This run uses the ASAP7 PDK with modified .lib files. The gates' delay, capacitance and power values were changed, so the results differ from those of the original ASAP7. The other PDK files (.lef, .gds, wire RC) are unchanged.

`config.mk`:
```
export PLATFORM = asap7
export DESIGN_NAME = bgr_startup_ctrl_flat
export DESIGN_NICKNAME = d
export VERILOG_FILES = /design/src/rtl/bgr_startup_ctrl_if.sv /design/src/rtl/bgr_startup_ctrl.sv /design/src/flat_wrapper.sv
export SDC_FILE = /design/constraint.sdc
export NUM_CORES = 1
export LEC_CHECK = 0
export BUFFER_PORTS_ARGS = -buffer_cell BUFx2_ASAP7_75t_R
export CORE_MARGIN = 1
export CORE_UTILIZATION = 40
export CORNER = TC
export CTS_CLUSTER_DIAMETER = 50
export DETAILED_ROUTE_END_ITERATION = 10
export MAX_ROUTING_LAYER = M5
export SYNTH_ARGS = -nofsm -noshare
export SYNTH_HDL_FRONTEND = slang
export SYNTH_SLANG_ARGS = --single-unit
export TC_NLDM_LIB_FILES = /design/modified/asap7sc7p5t_AO_RVT_TT_nldm_211120.lib /design/modified/asap7sc7p5t_INVBUF_RVT_TT_nldm_220122.lib /design/modified/asap7sc7p5t_OA_RVT_TT_nldm_211120.lib /design/modified/asap7sc7p5t_SIMPLE_RVT_TT_nldm_211120.lib /design/modified/asap7sc7p5t_SEQ_RVT_TT_nldm_220123.lib
```
`constraint.sdc`:
```
# times in ps, capacitances in fF
create_clock -name clk -period 340 [get_ports clk]
set_input_delay 51 -clock clk [delete_from_list [all_inputs] [get_ports clk]]
set_output_delay 51 -clock clk [all_outputs]
set_load 1 [all_outputs]
```
`src/rtl/bgr_startup_ctrl_if.sv`:
```
// ---------------------------------------------------------------------------
// bgr_startup_ctrl_if
// Bundles the bandgap start-up sequencer's control and status signals.
//   enable    : request to bring up the bandgap (system -> sequencer)
//   vbg_ok    : asynchronous comparator flag, 1 = vbg in window
//   porst     : start-up kick to bgr_top, active high
//   bgr_ready : vbg valid and filtered
//   bgr_fault : start-up failed, sticky until enable drops
// Modports:
//   master : the system side (drives enable, observes outputs; the comparator
//            output vbg_ok is delivered through the same side)
//   slave  : the sequencer itself
// ---------------------------------------------------------------------------
interface bgr_startup_ctrl_if;
    logic enable;
    logic vbg_ok;
    logic porst;
    logic bgr_ready;
    logic bgr_fault;

    modport master (
        output enable,
        output vbg_ok,
        input  porst,
        input  bgr_ready,
        input  bgr_fault
    );

    modport slave (
        input  enable,
        input  vbg_ok,
        output porst,
        output bgr_ready,
        output bgr_fault
    );
endinterface

```
`src/rtl/bgr_startup_ctrl.sv`:
```
// ---------------------------------------------------------------------------
// bgr_startup_ctrl
// Start-up sequencer for the bandgap: pulses porst, waits for the loop to
// settle, checks a filtered vbg_ok, retries a bounded number of times and then
// reports ready or fault. After ready it keeps watching vbg and re-kicks if
// the reference collapses.
//
// Ports:
//   clk  : sequencer clock
//   rst  : asynchronous active-high reset
//   bus  : bgr_startup_ctrl_if.slave (enable, vbg_ok in; porst, bgr_ready,
//          bgr_fault out, all outputs registered)
//
// Optional build macro BGR_STARTUP_STATUS_EN adds:
//   status_state [2:0] : IDLE=0 KICK=1 SETTLE=2 CHECK=3 READY=4 FAULT=5
//   status_fails [2:0] : current failed-window count
//   kick_total   [7:0] : saturating count of kicks since reset
// ---------------------------------------------------------------------------
module bgr_startup_ctrl #(
    parameter int CNT_W         = 12,
    parameter int PULSE_CYCLES  = 16,
    parameter int SETTLE_CYCLES = 1024,
    parameter int CHECK_CYCLES  = 64,
    parameter int OK_FILT       = 8,
    parameter int MAX_RETRY     = 3
) (
    input  logic              clk,
    input  logic              rst,
    bgr_startup_ctrl_if.slave bus
`ifdef BGR_STARTUP_STATUS_EN
    ,
    output logic [2:0]        status_state,
    output logic [2:0]        status_fails,
    output logic [7:0]        kick_total
`endif
);

    localparam int RUN_W = $clog2(OK_FILT + 1);

    localparam logic [2:0] S_IDLE   = 3'd0;
    localparam logic [2:0] S_KICK   = 3'd1;
    localparam logic [2:0] S_SETTLE = 3'd2;
    localparam logic [2:0] S_CHECK  = 3'd3;
    localparam logic [2:0] S_READY  = 3'd4;
    localparam logic [2:0] S_FAULT  = 3'd5;

    logic [2:0]       state, state_n;
    logic [CNT_W-1:0] cnt, cnt_n;
    logic [RUN_W-1:0] run, run_n, run_inc;
    logic [2:0]       fails, fails_n;
    logic             vbg_meta, vbg_s;
    logic             porst_q, ready_q, fault_q;

    // Two-flop synchroniser for the asynchronous comparator flag.
    always_ff @(posedge clk or posedge rst) begin
        if (rst) begin
            vbg_meta <= 1'b0;
            vbg_s    <= 1'b0;
        end else begin
            vbg_meta <= bus.vbg_ok;
            vbg_s    <= vbg_meta;
        end
    end

    assign run_inc = (run == RUN_W'(OK_FILT)) ? run : run + RUN_W'(1);

    always_comb begin
        state_n = state;
        cnt_n   = '0;
        run_n   = run;
        fails_n = fails;

        case (state)
            S_IDLE: begin
                fails_n = '0;
                run_n   = '0;
                if (bus.enable) begin
                    state_n = S_KICK;
                end
            end

            S_KICK: begin
                cnt_n = cnt + CNT_W'(1);
                if (cnt == CNT_W'(PULSE_CYCLES - 1)) begin
                    state_n = S_SETTLE;
                    cnt_n   = '0;
                end
            end

            S_SETTLE: begin
                cnt_n = cnt + CNT_W'(1);
                if (cnt == CNT_W'(SETTLE_CYCLES - 1)) begin
                    state_n = S_CHECK;
                    cnt_n   = '0;
                    run_n   = '0;
                end
            end

            S_CHECK: begin
                cnt_n = cnt + CNT_W'(1);
                run_n = vbg_s ? run_inc : '0;
                // Success is tested first so it beats a simultaneous timeout.
                if (run_n == RUN_W'(OK_FILT)) begin
                    state_n = S_READY;
                    cnt_n   = '0;
                    run_n   = '0;
                    fails_n = '0;
                end else if (cnt == CNT_W'(CHECK_CYCLES - 1)) begin
                    cnt_n   = '0;
                    fails_n = fails + 3'd1;
                    state_n = (fails_n == 3'(MAX_RETRY)) ? S_FAULT : S_KICK;
                end
            end

            S_READY: begin
                run_n = vbg_s ? '0 : run_inc;
                if (run_n == RUN_W'(OK_FILT)) begin
                    state_n = S_KICK;
                    run_n   = '0;
                    fails_n = '0;
                end
            end

            S_FAULT: begin
                state_n = S_FAULT;
            end

            default: begin
                state_n = S_IDLE;
            end
        endcase

        // Dropping enable wins over every other transition.
        if (!bus.enable) begin
            state_n = S_IDLE;
            cnt_n   = '0;
            run_n   = '0;
            fails_n = '0;
        end
    end

    // Outputs are registered decodes of the next state so they line up with
    // the state register and never glitch.
    always_ff @(posedge clk or posedge rst) begin
        if (rst) begin
            state   <= S_IDLE;
            cnt     <= '0;
            run     <= '0;
            fails   <= '0;
            porst_q <= 1'b0;
            ready_q <= 1'b0;
            fault_q <= 1'b0;
        end else begin
            state   <= state_n;
            cnt     <= cnt_n;
            run     <= run_n;
            fails   <= fails_n;
            porst_q <= (state_n == S_KICK);
            ready_q <= (state_n == S_READY);
            fault_q <= (state_n == S_FAULT);
        end
    end

    assign bus.porst     = porst_q;
    assign bus.bgr_ready = ready_q;
    assign bus.bgr_fault = fault_q;

`ifdef BGR_STARTUP_STATUS_EN
    always_ff @(posedge clk or posedge rst) begin
        if (rst) begin
            kick_total <= '0;
        end else if (state_n == S_KICK && state != S_KICK && kick_total != '1) begin
            kick_total <= kick_total + 8'd1;
        end
    end

    assign status_state = state;
    assign status_fails = fails;
`endif

endmodule
```
`src/flat_wrapper.sv`:
```
// flat-port wrapper written by rule: the top's interface ports become plain ports
module bgr_startup_ctrl_flat 
#(
    parameter int CNT_W         = 12,
    parameter int PULSE_CYCLES  = 16,
    parameter int SETTLE_CYCLES = 1024,
    parameter int CHECK_CYCLES  = 64,
    parameter int OK_FILT       = 8,
    parameter int MAX_RETRY     = 3
)
  (clk, rst, bus_enable, bus_vbg_ok, bus_porst, bus_bgr_ready, bus_bgr_fault);
  bgr_startup_ctrl_if bus_i ();
  input  logic clk;
  input  logic rst;
  input wire logic [$bits(bus_i.enable)-1:0] bus_enable;
  input wire logic [$bits(bus_i.vbg_ok)-1:0] bus_vbg_ok;
  output wire logic [$bits(bus_i.porst)-1:0] bus_porst;
  output wire logic [$bits(bus_i.bgr_ready)-1:0] bus_bgr_ready;
  output wire logic [$bits(bus_i.bgr_fault)-1:0] bus_bgr_fault;
  assign bus_i.enable = bus_enable;
  assign bus_i.vbg_ok = bus_vbg_ok;
  assign bus_porst = bus_i.porst;
  assign bus_bgr_ready = bus_i.bgr_ready;
  assign bus_bgr_fault = bus_i.bgr_fault;
  bgr_startup_ctrl #(.CNT_W(CNT_W), .PULSE_CYCLES(PULSE_CYCLES), .SETTLE_CYCLES(SETTLE_CYCLES), .CHECK_CYCLES(CHECK_CYCLES), .OK_FILT(OK_FILT), .MAX_RETRY(MAX_RETRY)) u_core (.clk(clk), .rst(rst), .bus(bus_i));
endmodule
```
`asap7_excerpts/config.mk`:
```
# Excerpt of asap7/config.mk
# A value set with ?= is a default, which the design's own settings replace.
export DONT_USE_CELLS          = *x1p*_ASAP7* *xp*_ASAP7*
export DONT_USE_CELLS          += SDF* ICG*
export PLACE_DENSITY ?= 0.60
export MIN_ROUTING_LAYER       ?= M2
export MIN_CLK_ROUTING_LAYER   ?= M4
export MAX_ROUTING_LAYER       ?= M7
```
`asap7_excerpts/tech.lef`:
```
# Excerpt of asap7/lef/asap7_tech_1x_201209.lef
LAYER M2
  TYPE ROUTING ;
  DIRECTION HORIZONTAL ;
  WIDTH 0.018 ;
  PITCH 0.045 0.036 ;
END M2
LAYER M3
  TYPE ROUTING ;
  DIRECTION VERTICAL ;
  PITCH 0.036 ;
  WIDTH 0.018 ;
END M3
LAYER M4
  TYPE ROUTING ;
  DIRECTION HORIZONTAL ;
  PITCH 0.048 ;
  WIDTH 0.024 ;
END M4
LAYER M5
  TYPE ROUTING ;
  DIRECTION VERTICAL ;
  PITCH 0.048 ;
  WIDTH 0.024 ;
END M5
LAYER M6
  TYPE ROUTING ;
  DIRECTION HORIZONTAL ;
  PITCH 0.064 ;
  WIDTH 0.032 ;
END M6
LAYER M7
  TYPE ROUTING ;
  DIRECTION VERTICAL ;
  PITCH 0.064 ;
  WIDTH 0.032 ;
  TYPE ROUTING ;
  DIRECTION VERTICAL ;
END M7
# Excerpt of asap7/lef/asap7sc7p5t_28_R_1x_220121a.lef
SITE asap7sc7p5t
  CLASS CORE ;
  SIZE 0.054 BY 0.270 ;
END asap7sc7p5t
```
`asap7_excerpts/setRC.tcl`:
```
# Excerpt of asap7/setRC.tcl
# kohm/um and fF/um, for estimates until the routed wires are extracted.
set_layer_rc -layer M2 -resistance 4.62311E-02 -capacitance 1.84542E-01
set_layer_rc -layer M3 -resistance 3.63251E-02 -capacitance 1.53955E-01
set_layer_rc -layer M4 -resistance 2.03083E-02 -capacitance 1.89434E-01
set_layer_rc -layer M5 -resistance 1.93005E-02 -capacitance 1.71593E-01
set_layer_rc -layer M6 -resistance 1.18619E-02 -capacitance 1.76146E-01
set_layer_rc -layer M7 -resistance 1.25311E-02 -capacitance 1.47030E-01
set_wire_rc -signal -resistance 3.23151E-02 -capacitance 1.73323E-01
set_wire_rc -clock -resistance 5.13971E-02 -capacitance 1.44549E-01
```
`asap7_excerpts/modified/cells.lib`:
```
/* modified .lib (not the original values) */
/* Excerpt of the modified library that the flow read. Cells: for some kinds of gate, the type with
   the most instances after synthesis of run 1. It also covers part of the worst setup path after
   synthesis of run 1. Delay tables are given for some arcs of that path, cut to the rows and
   columns near its slews and loads. Of an arc's conditions, only those that set its delay on the
   path are kept. Further tables are examples, with their first few index points only. All files
   have the units and conditions of the first. Other cells, attributes and tables are omitted. */
/* /design/modified/asap7sc7p5t_AO_RVT_TT_nldm_211120.lib (modified) */
library (asap7sc7p5t_AO_RVT_TT_nldm_211120) {
  delay_model : table_lookup;
  capacitive_load_unit (1,ff);
  leakage_power_unit : "1pW";
  time_unit : "1ps";
  voltage_unit : "1V";
  nom_voltage : 0.7;
  lu_table_template (delay_template_7x7_x1) {
    variable_1 : input_net_transition;
    variable_2 : total_output_net_capacitance;
  }
  cell (AO21x1_ASAP7_75t_R) {
    area : 0.08748;
    leakage_power () {
      value : 219.613;
    }
    pin (Y) {
      direction : output;
      function : "(A1 * A2) + (B)";
      max_capacitance : 46.08;
    }
    pin (A1) {
      direction : input;
      capacitance : 0.633868;
      rise_capacitance : 0.633868;
      fall_capacitance : 0.624126;
    }
    pin (A2) {
      direction : input;
      capacitance : 0.649823;
      rise_capacitance : 0.649823;
      fall_capacitance : 0.649355;
    }
    pin (B) {
      direction : input;
      capacitance : 0.65064;
      rise_capacitance : 0.643541;
      fall_capacitance : 0.65064;
    }
  }
  cell (AO221x1_ASAP7_75t_R) {
    area : 0.1458;
    pin (Y) {
      direction : output;
      function : "(A1 * A2) + (B1 * B2) + (C)";
      max_capacitance : 46.08;
      timing () {
        related_pin : "B2";
        timing_sense : positive_unate;
        timing_type : combinational;
        when : "(A1 * !A2 * B1 * !C)";
        cell_rise (delay_template_7x7_x1) {
          index_1 ("10, 20, 40");
          index_2 ("1.44, 2.88");
          values ( \
            "19.1658, 23.6224", \
            "20.6833, 25.1491", \
            "23.4522, 27.9571" \
          );
        }
      }
    }
    pin (A1) {
      direction : input;
      capacitance : 0.537977;
      rise_capacitance : 0.53001;
      fall_capacitance : 0.537977;
    }
    pin (A2) {
      direction : input;
      capacitance : 0.498871;
      rise_capacitance : 0.496347;
      fall_capacitance : 0.498871;
    }
    pin (B1) {
      direction : input;
      capacitance : 0.590333;
      rise_capacitance : 0.590115;
      fall_capacitance : 0.590333;
    }
    pin (B2) {
      direction : input;
      capacitance : 0.552848;
      rise_capacitance : 0.552848;
      fall_capacitance : 0.546522;
    }
    pin (C) {
      direction : input;
      capacitance : 0.54909;
      rise_capacitance : 0.541787;
      fall_capacitance : 0.54909;
    }
  }
  cell (AOI22x1_ASAP7_75t_R) {
    area : 0.1458;
    pin (Y) {
      direction : output;
      function : "(!A1 * !B1) + (!A1 * !B2) + (!A2 * !B1) + (!A2 * !B2)";
      max_capacitance : 46.08;
      timing () {
        related_pin : "B2";
        timing_sense : negative_unate;
        timing_type : combinational;
        when : "(!A1 * A2 * B1)";
        cell_rise (delay_template_7x7_x1) {
          index_1 ("10, 20, 40");
          index_2 ("0.72, 1.44, 2.88, 5.76");
          values ( \
            "9.244, 11.2613, 15.2066, 22.9678", \
            "10.9551, 13.026, 16.9959, 24.8019", \
            "13.4843, 15.9358, 20.4601, 28.3852" \
          );
        }
      }
    }
    pin (A1) {
      direction : input;
      capacitance : 1.22123;
      rise_capacitance : 1.22123;
      fall_capacitance : 1.20121;
    }
    pin (A2) {
      direction : input;
      capacitance : 1.37424;
      rise_capacitance : 1.37417;
      fall_capacitance : 1.37424;
    }
    pin (B1) {
      direction : input;
      capacitance : 1.1143;
      rise_capacitance : 1.1143;
      fall_capacitance : 1.11322;
    }
    pin (B2) {
      direction : input;
      capacitance : 1.27834;
      rise_capacitance : 1.26237;
      fall_capacitance : 1.27834;
    }
  }
}
/* /design/modified/asap7sc7p5t_INVBUF_RVT_TT_nldm_220122.lib (modified) */
library (asap7sc7p5t_INVBUF_RVT_TT_nldm_211120) {
  lu_table_template (delay_template_7x7_x1) {
    variable_1 : input_net_transition;
    variable_2 : total_output_net_capacitance;
  }
  cell (BUFx2_ASAP7_75t_R) {
    area : 0.0729;
    leakage_power () {
      value : 185.539;
    }
    pin (Y) {
      direction : output;
      function : "A";
      max_capacitance : 92.16;
      timing () {
        related_pin : "A";
        timing_sense : positive_unate;
        timing_type : combinational;
        cell_rise (delay_template_7x7_x1) {
          index_1 ("5, 10, 20");
          index_2 ("1.44, 2.88, 5.76");
          values ( \
            "11.826, 14.1413, 18.3136", \
            "13.0674, 15.3341, 19.5828", \
            "15.3233, 17.6053, 21.7592" \
          );
        }
      }
    }
    pin (A) {
      direction : input;
      capacitance : 0.609078;
      rise_capacitance : 0.609078;
      fall_capacitance : 0.609022;
    }
  }
  cell (INVx1_ASAP7_75t_R) {
    area : 0.04374;
    leakage_power () {
      value : 72.1339;
    }
    pin (Y) {
      direction : output;
      function : "!A";
      max_capacitance : 46.08;
      timing () {
        related_pin : "A";
        timing_sense : negative_unate;
        timing_type : combinational;
        cell_rise (delay_template_7x7_x1) {
          index_1 ("5, 10");
          index_2 ("0.72, 1.44, 2.88");
          values ( \
            "7.39065, 10.5301, 16.6658", \
            "9.30832, 12.429, 18.5248" \
          );
        }
      }
    }
    pin (A) {
      direction : input;
      capacitance : 0.632327;
      rise_capacitance : 0.632327;
      fall_capacitance : 0.63204;
    }
  }
}
/* /design/modified/asap7sc7p5t_OA_RVT_TT_nldm_211120.lib (modified) */
library (asap7sc7p5t_OA_RVT_TT_nldm_211120) {
  lu_table_template (delay_template_7x7_x1) {
    variable_1 : input_net_transition;
    variable_2 : total_output_net_capacitance;
  }
  cell (OA21x2_ASAP7_75t_R) {
    area : 0.10206;
    leakage_power () {
      value : 444.555;
    }
    pin (Y) {
      direction : output;
      function : "(A1 * B) + (A2 * B)";
      max_capacitance : 92.16;
      timing () {
        related_pin : "A1";
        timing_sense : positive_unate;
        timing_type : combinational;
        cell_rise (delay_template_7x7_x1) {
          index_1 ("5, 10");
          index_2 ("1.44, 2.88");
          values ( \
            "18.7211, 21.9943", \
            "20.0709, 23.3419" \
          );
        }
      }
    }
    pin (A1) {
      direction : input;
      capacitance : 0.765464;
      rise_capacitance : 0.75506;
      fall_capacitance : 0.765464;
    }
    pin (A2) {
      direction : input;
      capacitance : 0.80715;
      rise_capacitance : 0.805815;
      fall_capacitance : 0.80715;
    }
    pin (B) {
      direction : input;
      capacitance : 0.790263;
      rise_capacitance : 0.790263;
      fall_capacitance : 0.779853;
    }
  }
}
/* /design/modified/asap7sc7p5t_SIMPLE_RVT_TT_nldm_211120.lib (modified) */
library (asap7sc7p5t_SIMPLE_RVT_TT_nldm_211120) {
  lu_table_template (delay_template_7x7_x1) {
    variable_1 : input_net_transition;
    variable_2 : total_output_net_capacitance;
  }
  power_lut_template (power_template_7x7_x1) {
    variable_1 : input_transition_time;
    variable_2 : total_output_net_capacitance;
  }
  cell (AND3x1_ASAP7_75t_R) {
    area : 0.08748;
    leakage_power () {
      value : 133.003;
    }
    pin (Y) {
      direction : output;
      function : "(A * B * C)";
      max_capacitance : 46.08;
      internal_power () {
        related_pin : "C";
        rise_power (power_template_7x7_x1) {
          index_1 ("5, 10, 20");
          index_2 ("0.72, 1.44");
          values ( \
            "0.177877, 0.185636", \
            "0.172028, 0.179432", \
            "0.163404, 0.170122" \
          );
        }
      }
    }
    pin (A) {
      direction : input;
      capacitance : 0.666423;
      rise_capacitance : 0.665685;
      fall_capacitance : 0.666423;
    }
    pin (B) {
      direction : input;
      capacitance : 0.624907;
      rise_capacitance : 0.624907;
      fall_capacitance : 0.611444;
    }
    pin (C) {
      direction : input;
      capacitance : 0.624088;
      rise_capacitance : 0.624088;
      fall_capacitance : 0.609383;
    }
  }
  cell (AND4x2_ASAP7_75t_R) {
    area : 0.11664;
    pin (Y) {
      direction : output;
      function : "(A * B * C * D)";
      max_capacitance : 92.16;
      timing () {
        related_pin : "D";
        timing_sense : positive_unate;
        timing_type : combinational;
        cell_rise (delay_template_7x7_x1) {
          index_1 ("10, 20");
          index_2 ("1.44, 2.88");
          values ( \
            "34.9574, 39.4502", \
            "36.458, 40.9605" \
          );
        }
      }
    }
    pin (A) {
      direction : input;
      capacitance : 0.671335;
      rise_capacitance : 0.670241;
      fall_capacitance : 0.671335;
    }
    pin (B) {
      direction : input;
      capacitance : 0.622805;
      rise_capacitance : 0.622805;
      fall_capacitance : 0.610451;
    }
    pin (C) {
      direction : input;
      capacitance : 0.620012;
      rise_capacitance : 0.620012;
      fall_capacitance : 0.60617;
    }
    pin (D) {
      direction : input;
      capacitance : 0.639372;
      rise_capacitance : 0.639372;
      fall_capacitance : 0.625035;
    }
  }
  cell (NAND2x1_ASAP7_75t_R) {
    area : 0.08748;
    leakage_power () {
      value : 231.738;
    }
    pin (Y) {
      direction : output;
      function : "(!A) + (!B)";
      max_capacitance : 46.08;
      timing () {
        related_pin : "A";
        timing_sense : negative_unate;
        timing_type : combinational;
        cell_rise (delay_template_7x7_x1) {
          index_1 ("5, 10, 20");
          index_2 ("0.72, 1.44");
          values ( \
            "9.85825, 12.6742", \
            "11.4879, 14.3963", \
            "14.9632, 17.8168" \
          );
        }
      }
      internal_power () {
        related_pin : "B";
        rise_power (power_template_7x7_x1) {
          index_1 ("5, 10");
          index_2 ("0.72, 1.44");
          values ( \
            "0.195834, 0.203624", \
            "0.18813, 0.194233" \
          );
        }
      }
    }
    pin (A) {
      direction : input;
      capacitance : 1.35655;
      rise_capacitance : 1.35655;
      fall_capacitance : 1.30694;
    }
    pin (B) {
      direction : input;
      capacitance : 1.35675;
      rise_capacitance : 1.35471;
      fall_capacitance : 1.35675;
    }
  }
  cell (NOR2x1_ASAP7_75t_R) {
    area : 0.08748;
    leakage_power () {
      value : 128.018;
    }
    pin (Y) {
      direction : output;
      function : "(!A * !B)";
      max_capacitance : 46.08;
      timing () {
        related_pin : "A";
        timing_sense : negative_unate;
        timing_type : combinational;
        cell_rise (delay_template_7x7_x1) {
          index_1 ("5, 10");
          index_2 ("0.72, 1.44");
          values ( \
            "8.45149, 11.0064", \
            "9.82071, 12.3957" \
          );
        }
      }
    }
    pin (A) {
      direction : input;
      capacitance : 1.4019;
      rise_capacitance : 1.34924;
      fall_capacitance : 1.4019;
    }
    pin (B) {
      direction : input;
      capacitance : 1.42405;
      rise_capacitance : 1.42405;
      fall_capacitance : 1.42059;
    }
  }
  cell (OR3x1_ASAP7_75t_R) {
    area : 0.08748;
    leakage_power () {
      value : 178.804;
    }
    pin (Y) {
      direction : output;
      function : "(A) + (B) + (C)";
      max_capacitance : 46.08;
      timing () {
        related_pin : "C";
        timing_sense : positive_unate;
        timing_type : combinational;
        cell_fall (delay_template_7x7_x1) {
          index_1 ("20, 40");
          index_2 ("1.44, 2.88, 5.76, 11.52");
          values ( \
            "23.6329, 27.6623, 34.6636, 47.6755", \
            "26.1648, 30.2221, 37.2036, 50.2424" \
          );
        }
      }
    }
    pin (A) {
      direction : input;
      capacitance : 0.822198;
      rise_capacitance : 0.822198;
      fall_capacitance : 0.819283;
    }
    pin (B) {
      direction : input;
      capacitance : 0.768756;
      rise_capacitance : 0.753023;
      fall_capacitance : 0.768756;
    }
    pin (C) {
      direction : input;
      capacitance : 0.769154;
      rise_capacitance : 0.751952;
      fall_capacitance : 0.769154;
    }
  }
  cell (OR5x1_ASAP7_75t_R) {
    area : 0.11664;
    pin (Y) {
      direction : output;
      function : "(A) + (B) + (C) + (D) + (E)";
      max_capacitance : 46.08;
      timing () {
        related_pin : "B";
        timing_sense : positive_unate;
        timing_type : combinational;
        cell_fall (delay_template_7x7_x1) {
          index_1 ("40, 80");
          index_2 ("2.88, 5.76");
          values ( \
            "40.5161, 48.5853", \
            "46.0903, 54.3092" \
          );
        }
      }
    }
    pin (A) {
      direction : input;
      capacitance : 0.718159;
      rise_capacitance : 0.718159;
      fall_capacitance : 0.716263;
    }
    pin (B) {
      direction : input;
      capacitance : 0.652837;
      rise_capacitance : 0.636837;
      fall_capacitance : 0.652837;
    }
    pin (C) {
      direction : input;
      capacitance : 0.650528;
      rise_capacitance : 0.634069;
      fall_capacitance : 0.650528;
    }
    pin (D) {
      direction : input;
      capacitance : 0.651404;
      rise_capacitance : 0.635287;
      fall_capacitance : 0.651404;
    }
    pin (E) {
      direction : input;
      capacitance : 0.703262;
      rise_capacitance : 0.685978;
      fall_capacitance : 0.703262;
    }
  }
  cell (TIEHIx1_ASAP7_75t_R) {
    area : 0.04374;
    leakage_power () {
      value : 1.19249;
    }
    pin (H) {
      direction : output;
      function : "1";
    }
  }
  cell (XOR2x2_ASAP7_75t_R) {
    area : 0.16038;
    leakage_power () {
      value : 356.55;
    }
    pin (Y) {
      direction : output;
      function : "(A * !B) + (!A * B)";
      max_capacitance : 92.16;
      timing () {
        related_pin : "A";
        timing_sense : positive_unate;
        timing_type : combinational;
        when : "!B";
        cell_rise (delay_template_7x7_x1) {
          index_1 ("5, 10, 20");
          index_2 ("1.44, 2.88");
          values ( \
            "24.8611, 29.0774", \
            "26.163, 30.3765", \
            "28.5771, 32.7709" \
          );
        }
      }
    }
    pin (A) {
      direction : input;
      capacitance : 1.01292;
      rise_capacitance : 0.923062;
      fall_capacitance : 1.01292;
    }
    pin (B) {
      direction : input;
      capacitance : 1.06923;
      rise_capacitance : 1.06923;
      fall_capacitance : 1.06077;
    }
  }
}
/* /design/modified/asap7sc7p5t_SEQ_RVT_TT_nldm_220123.lib (modified) */
library (asap7sc7p5t_SEQ_RVT_TT_nldm_220123) {
  lu_table_template (delay_template_7x7) {
    variable_1 : input_net_transition;
    variable_2 : total_output_net_capacitance;
  }
  power_lut_template (passive_power_template_7x1) {
    variable_1 : input_transition_time;
  }
  cell (DFFASRHQNx1_ASAP7_75t_R) {
    area : 0.37908;
    leakage_power () {
      value : 473.23;
    }
    pin (QN) {
      direction : output;
      function : "IQN";
      max_capacitance : 46.08;
      timing () {
        related_pin : "CLK";
        timing_sense : non_unate;
        timing_type : rising_edge;
        cell_fall (delay_template_7x7) {
          index_1 ("5, 10");
          index_2 ("1.44, 2.88, 5.76, 11.52");
          values ( \
            "47.0877, 54.445, 65.3227, 82.8306", \
            "48.4849, 55.8458, 66.7233, 84.2351" \
          );
        }
      }
    }
    pin (CLK) {
      direction : input;
      capacitance : 0.583253;
      rise_capacitance : 0.583253;
      fall_capacitance : 0.580981;
      internal_power () {
        when : "(!D * !RESETN * !SETN * !QN)";
        rise_power (passive_power_template_7x1) {
          index_1 ("5, 10, 20");
          values ( \
            "0.440573, 0.435778, 0.427726" \
          );
        }
      }
    }
    pin (D) {
      direction : input;
      capacitance : 0.707716;
      rise_capacitance : 0.707716;
      fall_capacitance : 0.704031;
    }
    pin (RESETN) {
      direction : input;
      capacitance : 0.932135;
      rise_capacitance : 0.932135;
      fall_capacitance : 0.929028;
    }
    pin (SETN) {
      direction : input;
      capacitance : 1.36011;
      rise_capacitance : 1.35732;
      fall_capacitance : 1.36011;
    }
    ff (IQN,IQNN) {
      clear : "!SETN";
      clocked_on : "CLK";
      next_state : "!D";
      preset : "!RESETN";
    }
  }
}
```
(results with the modified .lib)
======== Use of the excerpt's cells after synthesis of run 1 ========
instances and area
  cell type         number  area (um^2)
  DFFASRHQNx1       27      10.235
  INVx1             18      0.787
  NAND2x1           15      1.312
  AND3x1            10      0.875
  OA21x2            7       0.714
  NOR2x1            7       0.612
  OR3x1             7       0.612
  AO21x1            6       0.525
  BUFx2             4       0.292
  XOR2x2            3       0.481
  AOI22x1           3       0.437
  AND4x2            2       0.233
  OR5x1             2       0.233
  AO221x1           1       0.146
  TIEHIx1           1       0.044
  other types (17)  48      5.249
  all cells         161     22.789

======== Cell delays on the worst setup path before layout of run 1 ========
Ideal clock, no wire load.
start of the path
  path type ............................... reg-to-reg
  launch clock arrival .................... 0.0 ps
arc by arc
  cell type    pins       edges         slew at the input (ps)  output load (fF)  cell delay (ps)
  DFFASRHQNx1  CLK -> QN  rise -> fall  0.0                     5.35              62.4
  OR5x1        B -> Y     fall -> fall  43.6                    4.94              46.8
  OR3x1        C -> Y     fall -> fall  30.6                    4.22              32.3
  OR5x1        E -> Y     fall -> fall  23.7                    2.55              40.2
  AOI22x1      B2 -> Y    fall -> rise  20.0                    1.50              13.2
  AO221x1      B2 -> Y    rise -> rise  19.8                    1.87              22.0
  AND4x2       D -> Y     rise -> rise  16.0                    0.71              33.6
at the end point
  arrival time ............................ 250.5 ps
  data required time ...................... 322.3 ps
  slack ................................... 71.9 ps

(results with the modified .lib)
==> impl_results.md, run 1 <==
- Slowest stage delay, CP: 73 ps
- Comb pwr share: 9.4%
- P&R area growth vs syn: 13.9%
- Status: completed
- Crit path kind: reg2reg
- Clk sinks: 27
- Fmax: 3.45 GHz
- Fin. max-slew vios: 0
- CP Cell Sequence: OR5x1 -> OR3x1 -> OR5x1 -> AOI22x1 -> AO221x1 -> AND4x2
- Leak pwr: 31.6 nW
- CP Launch Type: flip-flop
- Slew of the pin with the lowest slew margin: 83.9 ps
- # resized after CTS: 0
- Post-synthesis area per instance: 0.142 sq um
- Clock Skews: 4.37 ps
- First-pass GRT wire length: 669 microns
- Initial core utilization: 41.6%
- Worst vdd ir: 0.00159 V
- Tmin final: 290 ps
- Slew headroom: 73.8%
- Proportion of power drawn by the clock network: 31.3%
- Final nets: 199
- Clk Latency, worst-skew pair: 38 ps
- Hold_buf cts: 0
- Clk buf depth: 2
- Worst path slowest cell: DFFASRHQNx1
- GP Congestion: 0.587
- Die width: 9.55 microns
- Synth warn: 1
- CTS tree: built
- Max-Cap Viols: 0
- CP Data Arrival Time: 314 ps
- Core area: 54.7 sq um
- Finished Layout Cells: 248
- Number of global-route vias before repair: 1,453
- Design Area, Final: 26.0 sq um
- Critical path's most frequent cell: OR5x1
- Gr usage total: 7.44%
- Worst-path maximum fanout: 6
- Largest net degree at the start of global routing: 28
- Sequential element share of the synthesized area: 44.9%
- P_int: 0.000110 W
- GRT overflow: 0
- Gate count of the mapped netlist: 161
- Row count: 27
- Clk root buf: BUFx2
- Total setup buffers inserted after CTS: 0
- Register Area: 10.2 sq um
- Footprint of the multi-input gates: 11.2 sq um
- Filler cell count: 298
- Synth async-reset ratio: 100%
- DR vias: 1,562
- Main synth FF type: DFFASRHQNx1
- Net switching power: 0.0000432 W
- Area after DPL: 25.7 sq um
- Final hold violations: 0
- Required time of the critical path: 364 ps
- Netlist Area Pre-Place: 22.8 sq um
- RSZ-0062 raised after global routing: no
- 1st-pass router iterations: 4
- Clock buffer count from CTS: 3
- Post-DRT Antenna Nets: 0
- Drt via density: 6.30
- Worst hold path type: in2reg
- Final WL: 394 microns
- DRT iter0 DRCs: 46
- Total Die Area: 91.1 sq um
- Proportion of layout cells with a drive suffix above 1: 26.8%
- Port Buf Inserts: 6
- Netlist cell types: 32
- Vert. Die Dim: 9.55 microns
- PwrDens: 5890 nW/um^2
- Clock slew at the register clock pins of the worst setup and hold paths: 37 ps
- I/O pin cnt: 7
- FF+latch count, synth: 27
- Drt wl/cell: 1.59 microns
- Crit end category: flip-flop
- Switching portion of total power: 28.2%
- Post-DP HPWL: 295 microns
- Placed Cells: 244
- Fin Setup TNS: 0 ps
- Seq pwr share: 59.3%
- Ant. Diodes: 0
- Final setup fails: 0
- DRC: 0
- Tcrit/Tclk final: 85.3%
- H-tree depth: 1
-- cell families after synthesis --
logic type,Yosys count,synth area share [%]
compound gates,29,14.6
xor+xnor,4,2.82
buf+inv,24,5.76
flops,27,44.9
other cells,1,0.192
simple gates,76,31.7
-- flip-flops by register name, indices dropped and copies added, names as in the netlist --
signal,flops
u_core.cnt,12
u_core.run,4
u_core.fails,3
u_core.state,3
u_core.bus.bgr_fault,1
u_core.bus.bgr_ready,1
u_core.bus.porst,1
u_core.vbg_meta,1
u_core.vbg_s,1
-- power by group through the flow --
stage / clock network, W / registers [W] / logic, W
4_1_cts: 0.0000489 / 0.0000906 / 0.0000143
5_1_grt: 0.0000509 / 0.0000906 / 0.0000152
3_3_place_gp: 0 / 0.0000940 / 0.0000143
6_report: 0.0000479 / 0.0000906 / 0.0000143
2_1_floorplan: 0 / 0.0000939 / 0.0000125
3_5_place_dp: 0 / 0.0000940 / 0.0000143
-- cell usage after synthesis, types with 2 or more instances --
library cell	n	area, sq um
OA21x2	7	0.714
BUFx2	4	0.292
INVx1	18	0.787
OA211x2	3	0.350
AND2x4	2	0.292
OR5x1	2	0.233
NAND2x1	15	1.31
AND5x1	2	0.233
AOI22x1	3	0.437
AND3x2	8	0.816
AND4x1	6	0.612
AND4x2	2	0.233
DFFASRHQNx1	27	10.2
AND2x2	8	0.700
NOR2x1	7	0.612
OAI21x1	3	0.350
AO21x1	6	0.525
XOR2x2	3	0.481
OR2x2	5	0.437
AO32x1	3	0.350
OR3x1	7	0.612
AND3x1	10	0.875
-- cell usage in the layout, fill, tap and decap left out, types with 5 or more instances in the layout --
master,count
DFFASRHQNx1,27
NAND2x1,15
TIEHIx1,27
OR3x1,7
OA21x2,7
AND3x1,10
INVx1,18
AND4x1,6
AND3x2,8
BUFx2,10
OR2x2,5
AND2x2,8
AO21x1,6
NOR2x1,7
-- stage by stage --
| stage | utilization (%) | total power, W | hold slack [ps] | setup WS, ps |
|---|---|---|---|---|
| final | 47.5 | 0.000153 | 5.31 | 50.0 |
| after global routing | 47.5 | 0.000157 | 3.03 | 44.2 |
| after CTS | 47.5 | 0.000154 | 5.21 | 50.8 |
| after detailed placement | 46.9 | 0.000108 | 41.4 | 55.2 |
| after global placement | 46.9 | 0.000108 | 40.5 | 58.2 |
| after floorplan | - | 0.000106 | 39.8 | 71.9 |
-- per-layer routing --
metal  track usage (%)  wire length, microns  vias to the layer above
M7                   -                     0                        -
M6                   -                     0                        0
M5                1.58                     7                        0
M4                1.29                    21                        9
M3                11.4                   201                       64
M2                13.5                   164                      891
M1                   -                     -                      598
-- cell type report --
| class | instances | area share, % |
|---|---|---|
| clock buffer | 4 | 1.12 |
| timing repair buffer | 9 | 2.70 |
| tie | 27 | 4.55 |
| multi-input combinational | 109 | 43.1 |
| inverter | 18 | 3.03 |
| sequential | 27 | 39.4 |
| tap | 54 | 6.06 |
-- critical path: cells and delay by family, from the launching register on --
family	cells	cell delay, ps
simple gates	4	161
flops	1	73
compound gates	2	40
-- worst paths after layout --
kind / slack, ps / startpoint / depth (start not counted) / end
min: 5 / bus_vbg_ok / 1 / u_core.vbg_meta
min reg2reg: 39 / u_core.vbg_meta / 1 / u_core.vbg_s
max in group asynchronous: 281 / rst / 3 / u_core.state[1]
max reg2reg: 50 / u_core.cnt[0] / 6 / u_core.bus.bgr_fault
min in group asynchronous: 29 / rst / 3 / u_core.run[0]
max: 50 / u_core.cnt[0] / 6 / u_core.bus.bgr_fault
Power figures use the tool's default switching activity.
==> run 2, diff against run 1 <==
--- a/config.mk
+++ b/config.mk
@@ -5,8 +5,9 @@
 export SDC_FILE = /design/constraint.sdc
 export NUM_CORES = 1
 export LEC_CHECK = 0
+export ABC_AREA = 1
 export BUFFER_PORTS_ARGS = -buffer_cell BUFx2_ASAP7_75t_R
-export CORE_MARGIN = 1
+export CORE_MARGIN = 2.5
 export CORE_UTILIZATION = 40
 export CORNER = TC
 export CTS_CLUSTER_DIAMETER = 50
(results with the modified .lib)
==> run 2 against run 1 <==
Sequential share of layout area fell by 5.7 points. Synthesized cell count rose by 26%. Register-to-register slack improved by 3 ps.
==> impl_results.md, run 2 <==
- Status: completed
- Largest Register: u_core.cnt
- Port Buf Inserts: 6 (unchanged)
- FF+latch count, synth: 27 (unchanged)
- PwrDens: 5300 nW/um^2 (-9.9%)
- Synth warn: 1 (unchanged)
- Final setup fails: 0 (unchanged)
- RSZ-0062 raised after global routing: no
- Netlist Area Pre-Place: 27.0 sq um (+19%)
- Sequential element share of the synthesized area: 37.8% (-7.1 points)
- Core area: 63.8 sq um (+17%)
- Gate count of the mapped netlist: 203 (+26%)
- Fin. max-slew vios: 0 (unchanged)
- Row count: 29 (+7.4%)
- Gr usage total: 4.01% (-3.4 points)
- GRT overflow: 0 (unchanged)
- Required time of the critical path: 366 ps (about the same)
- 1st-pass router iterations: 2 (-2)
- Crit end category: flip-flop
- DR vias: 1,743 (+12%)
- Critical path's most frequent cell: AOI21x1
- Top Registers: u_core.cnt x12, u_core.run x4
- Worst vdd ir: 0.00148 V (-6.9%)
- Drt via density: 5.91 (-6.2%)
- Commonest non-fill, non-tap cell in the layout: INVx1
- CP Launch Type: flip-flop
- Slew headroom: 77.4% (+3.6 points)
- Proportion of layout cells with a drive suffix above 1: 24.9% (-1.9 points)
- Fmax: 3.48 GHz (+0.94%)
- P_int: 0.000111 W (+1.1%)
- Total setup buffers inserted after CTS: 0 (unchanged)
- Slowest stage delay, CP: 81 ps (+7 ps)
- Crit path kind: reg2reg
- Ant. Diodes: 0 (unchanged)
- Switching portion of total power: 31.0% (+2.8 points)
- Number of global-route vias before repair: 1,609 (+11%)
- CP Cell Sequence: XOR2x1 -> INVx1 -> AO21x2 -> AOI21x1 -> NAND2x2 -> AOI21x1 -> AND3x4
- Ranking of synthesized cells by area: DFFASRHQNx1 (38%), OR3x1 (6.5%), NOR2x1 (5.2%), AOI21x1 (4.7%), AOI211x1 (4.5%)
- Largest register FFs: 12 (unchanged)
- Post-synthesis area per instance: 0.133 sq um (-5.9%)
- Hold slack final: 15.4 ps (+10.1 ps)
- Net switching power: 0.0000499 W (+16%)
- Leak pwr: 37.4 nW (+18%)
- DRC: 0 (unchanged)
- Total Die Area: 175 sq um (+92%)
- CP Data Arrival Time: 313 ps (about the same)
- Die width: 13.2 microns (+38%)
- Clock Skews: 4.64 ps (+0.264 ps)
- Area after DPL: 30.0 sq um (+17%)
- Reg2Reg Setup Slack: 53 ps (+3 ps)
- Vert. Die Dim: 13.2 microns (+38%)
- Tcrit/Tclk final: 84.5% (-0.79 points)
- Final nets: 242 (+22%)
- Largest net degree at the start of global routing: 28 (unchanged)
- Drt wl/cell: 1.45 microns (-8.5%)
- Design Area, Final: 30.3 sq um (+17%)
- CP top delay family: flip-flops
- Worst path slowest cell: DFFASRHQNx1
- Clock slew at the register clock pins of the worst setup and hold paths: 39 ps (+2 ps)
- Comb pwr share: 13.1% (+3.7 points)
- Clk sinks: 27 (unchanged)
- CTS tree: built
- Most common cell in the synthesized netlist: INVx1
- Top cells by count, synth: INVx1 (28), DFFASRHQNx1 (27), OR3x1 (20), NOR2x1 (16), NAND2x1 (14)
- H-tree depth: 1 (unchanged)
- Proportion of power drawn by the clock network: 29.6% (-1.7 points)
- DRT iter0 DRCs: 62 (+35%)
- Tmin final: 287 ps (-2.70 ps)
- Fin Setup TNS: 0 ps (unchanged)
- Max-Cap Viols: 0 (unchanged)
- Synth area leader: DFFASRHQNx1
- I/O pin cnt: 7 (unchanged)
- Hold_buf cts: 0 (unchanged)
- Seq pwr share: 57.2% (-2.1 points)
- GP Congestion: 0.578 (-1.7%)
- Clock buffer count from CTS: 3 (unchanged)
- Post-DRT Antenna Nets: 0 (unchanged)
- Placed Cells: 290 (+19%)
- P&R area growth vs syn: 12.1%
- CP Buf/Inv Count: 1 (+1)
- Pwr Total: 0.000161 W (+5.2%)
- Worst hold path type: in2reg
- Initial core utilization: 42.4% (+0.71 points)
- Worst-path maximum fanout: 11 (+5)
- Final hold violations: 0 (unchanged)
- Post-DP HPWL: 333 microns (+13%)
- Clk Latency, worst-skew pair: 39 ps (about the same)
- First-pass GRT wire length: 734 microns (+9.7%)
- # resized after CTS: 0 (unchanged)
- Main synth FF type: DFFASRHQNx1
- Final WL: 429 microns (+8.9%)
- Netlist cell types: 31 (-3.1%)
- Synth top area share: 37.8% (-7.1 points)
- Commonest cells after routing, fill and taps aside: INVx1 (28), DFFASRHQNx1 (27), TIEHIx1 (27)
- Finished Layout Cells: 295 (+19%)
- Synth async-reset ratio: 100% (unchanged)
- Clk buf depth: 2 (unchanged)
- Slew of the pin with the lowest slew margin: 72.3 ps (-11.6 ps)
- Clk root buf: BUFx2
-- run 2: kinds of logic (layout without fill, tap and decap cells) --
family / Yosys count / after routing / synth area share [%]
compound gates: 43 / 43 / 19.0
flops: 27 / 27 / 37.8
simple gates: 86 / 86 / 30.2
xor+xnor: 9 / 9 / 5.39
buf+inv: 37 / 45 / 7.44
other cells: 1 / 27 / 0.162
-- run 2: worst paths after layout --
| check | start | to | depth (start not counted) |
|---|---|---|---|
| max in group asynchronous | rst | u_core.fails[2] | 3 |
| max reg2reg | u_core.run[1] | u_core.cnt[5] | 7 |
| max | u_core.run[1] | u_core.cnt[5] | 7 |
| min in group asynchronous | rst | u_core.vbg_s | 3 |
| min | bus_vbg_ok | u_core.vbg_meta | 2 |
| min reg2reg | u_core.vbg_meta | u_core.vbg_s | 1 |
-- run 2: cell type report --
| class | instances | area (sq um) |
|---|---|---|
| fill | 343 | 33.5 |
| clock buffer | 3 | 0.219 |
| tie | 27 | 1.18 |
| clock inverter | 1 | 0.0729 |
| timing repair buffer | 9 | 0.685 |
| tap | 58 | 1.69 |
| inverter | 32 | 1.49 |
| multi-input combinational | 138 | 14.8 |
| sequential | 27 | 10.2 |
-- run 2: power by group through the flow --
stage | logic [W] | clock network, W | registers (W)
2_1_floorplan | 0.0000183 | 0 | 0.0000950
3_3_place_gp | 0.0000209 | 0 | 0.0000955
3_5_place_dp | 0.0000209 | 0 | 0.0000955
5_1_grt | 0.0000224 | 0.0000524 | 0.0000921
6_report | 0.0000211 | 0.0000477 | 0.0000920
4_1_cts | 0.0000210 | 0.0000491 | 0.0000921
-- run 2: per-stage QoR --
stage,setup WS [ps],util (%)
3_5_place_dp,57.0,46.9
5_1_grt,44.4,47.5
3_3_place_gp,62.2,46.9
2_1_floorplan,92.6,-
6_report,52.7,47.5
4_1_cts,54.2,47.4
-- run 2: routing by layer --
| metal | routed length [microns] | vias to the layer above | global-route usage (%) |
|---|---|---|---|
| M1 | - | 706 | - |
| M2 | 189 | 991 | 7.16 |
| M3 | 212 | 35 | 6.03 |
| M4 | 13 | 11 | 0.874 |
| M5 | 13 | 0 | 0.844 |
| M6 | 0 | 0 | - |
| M7 | 0 | - | - |
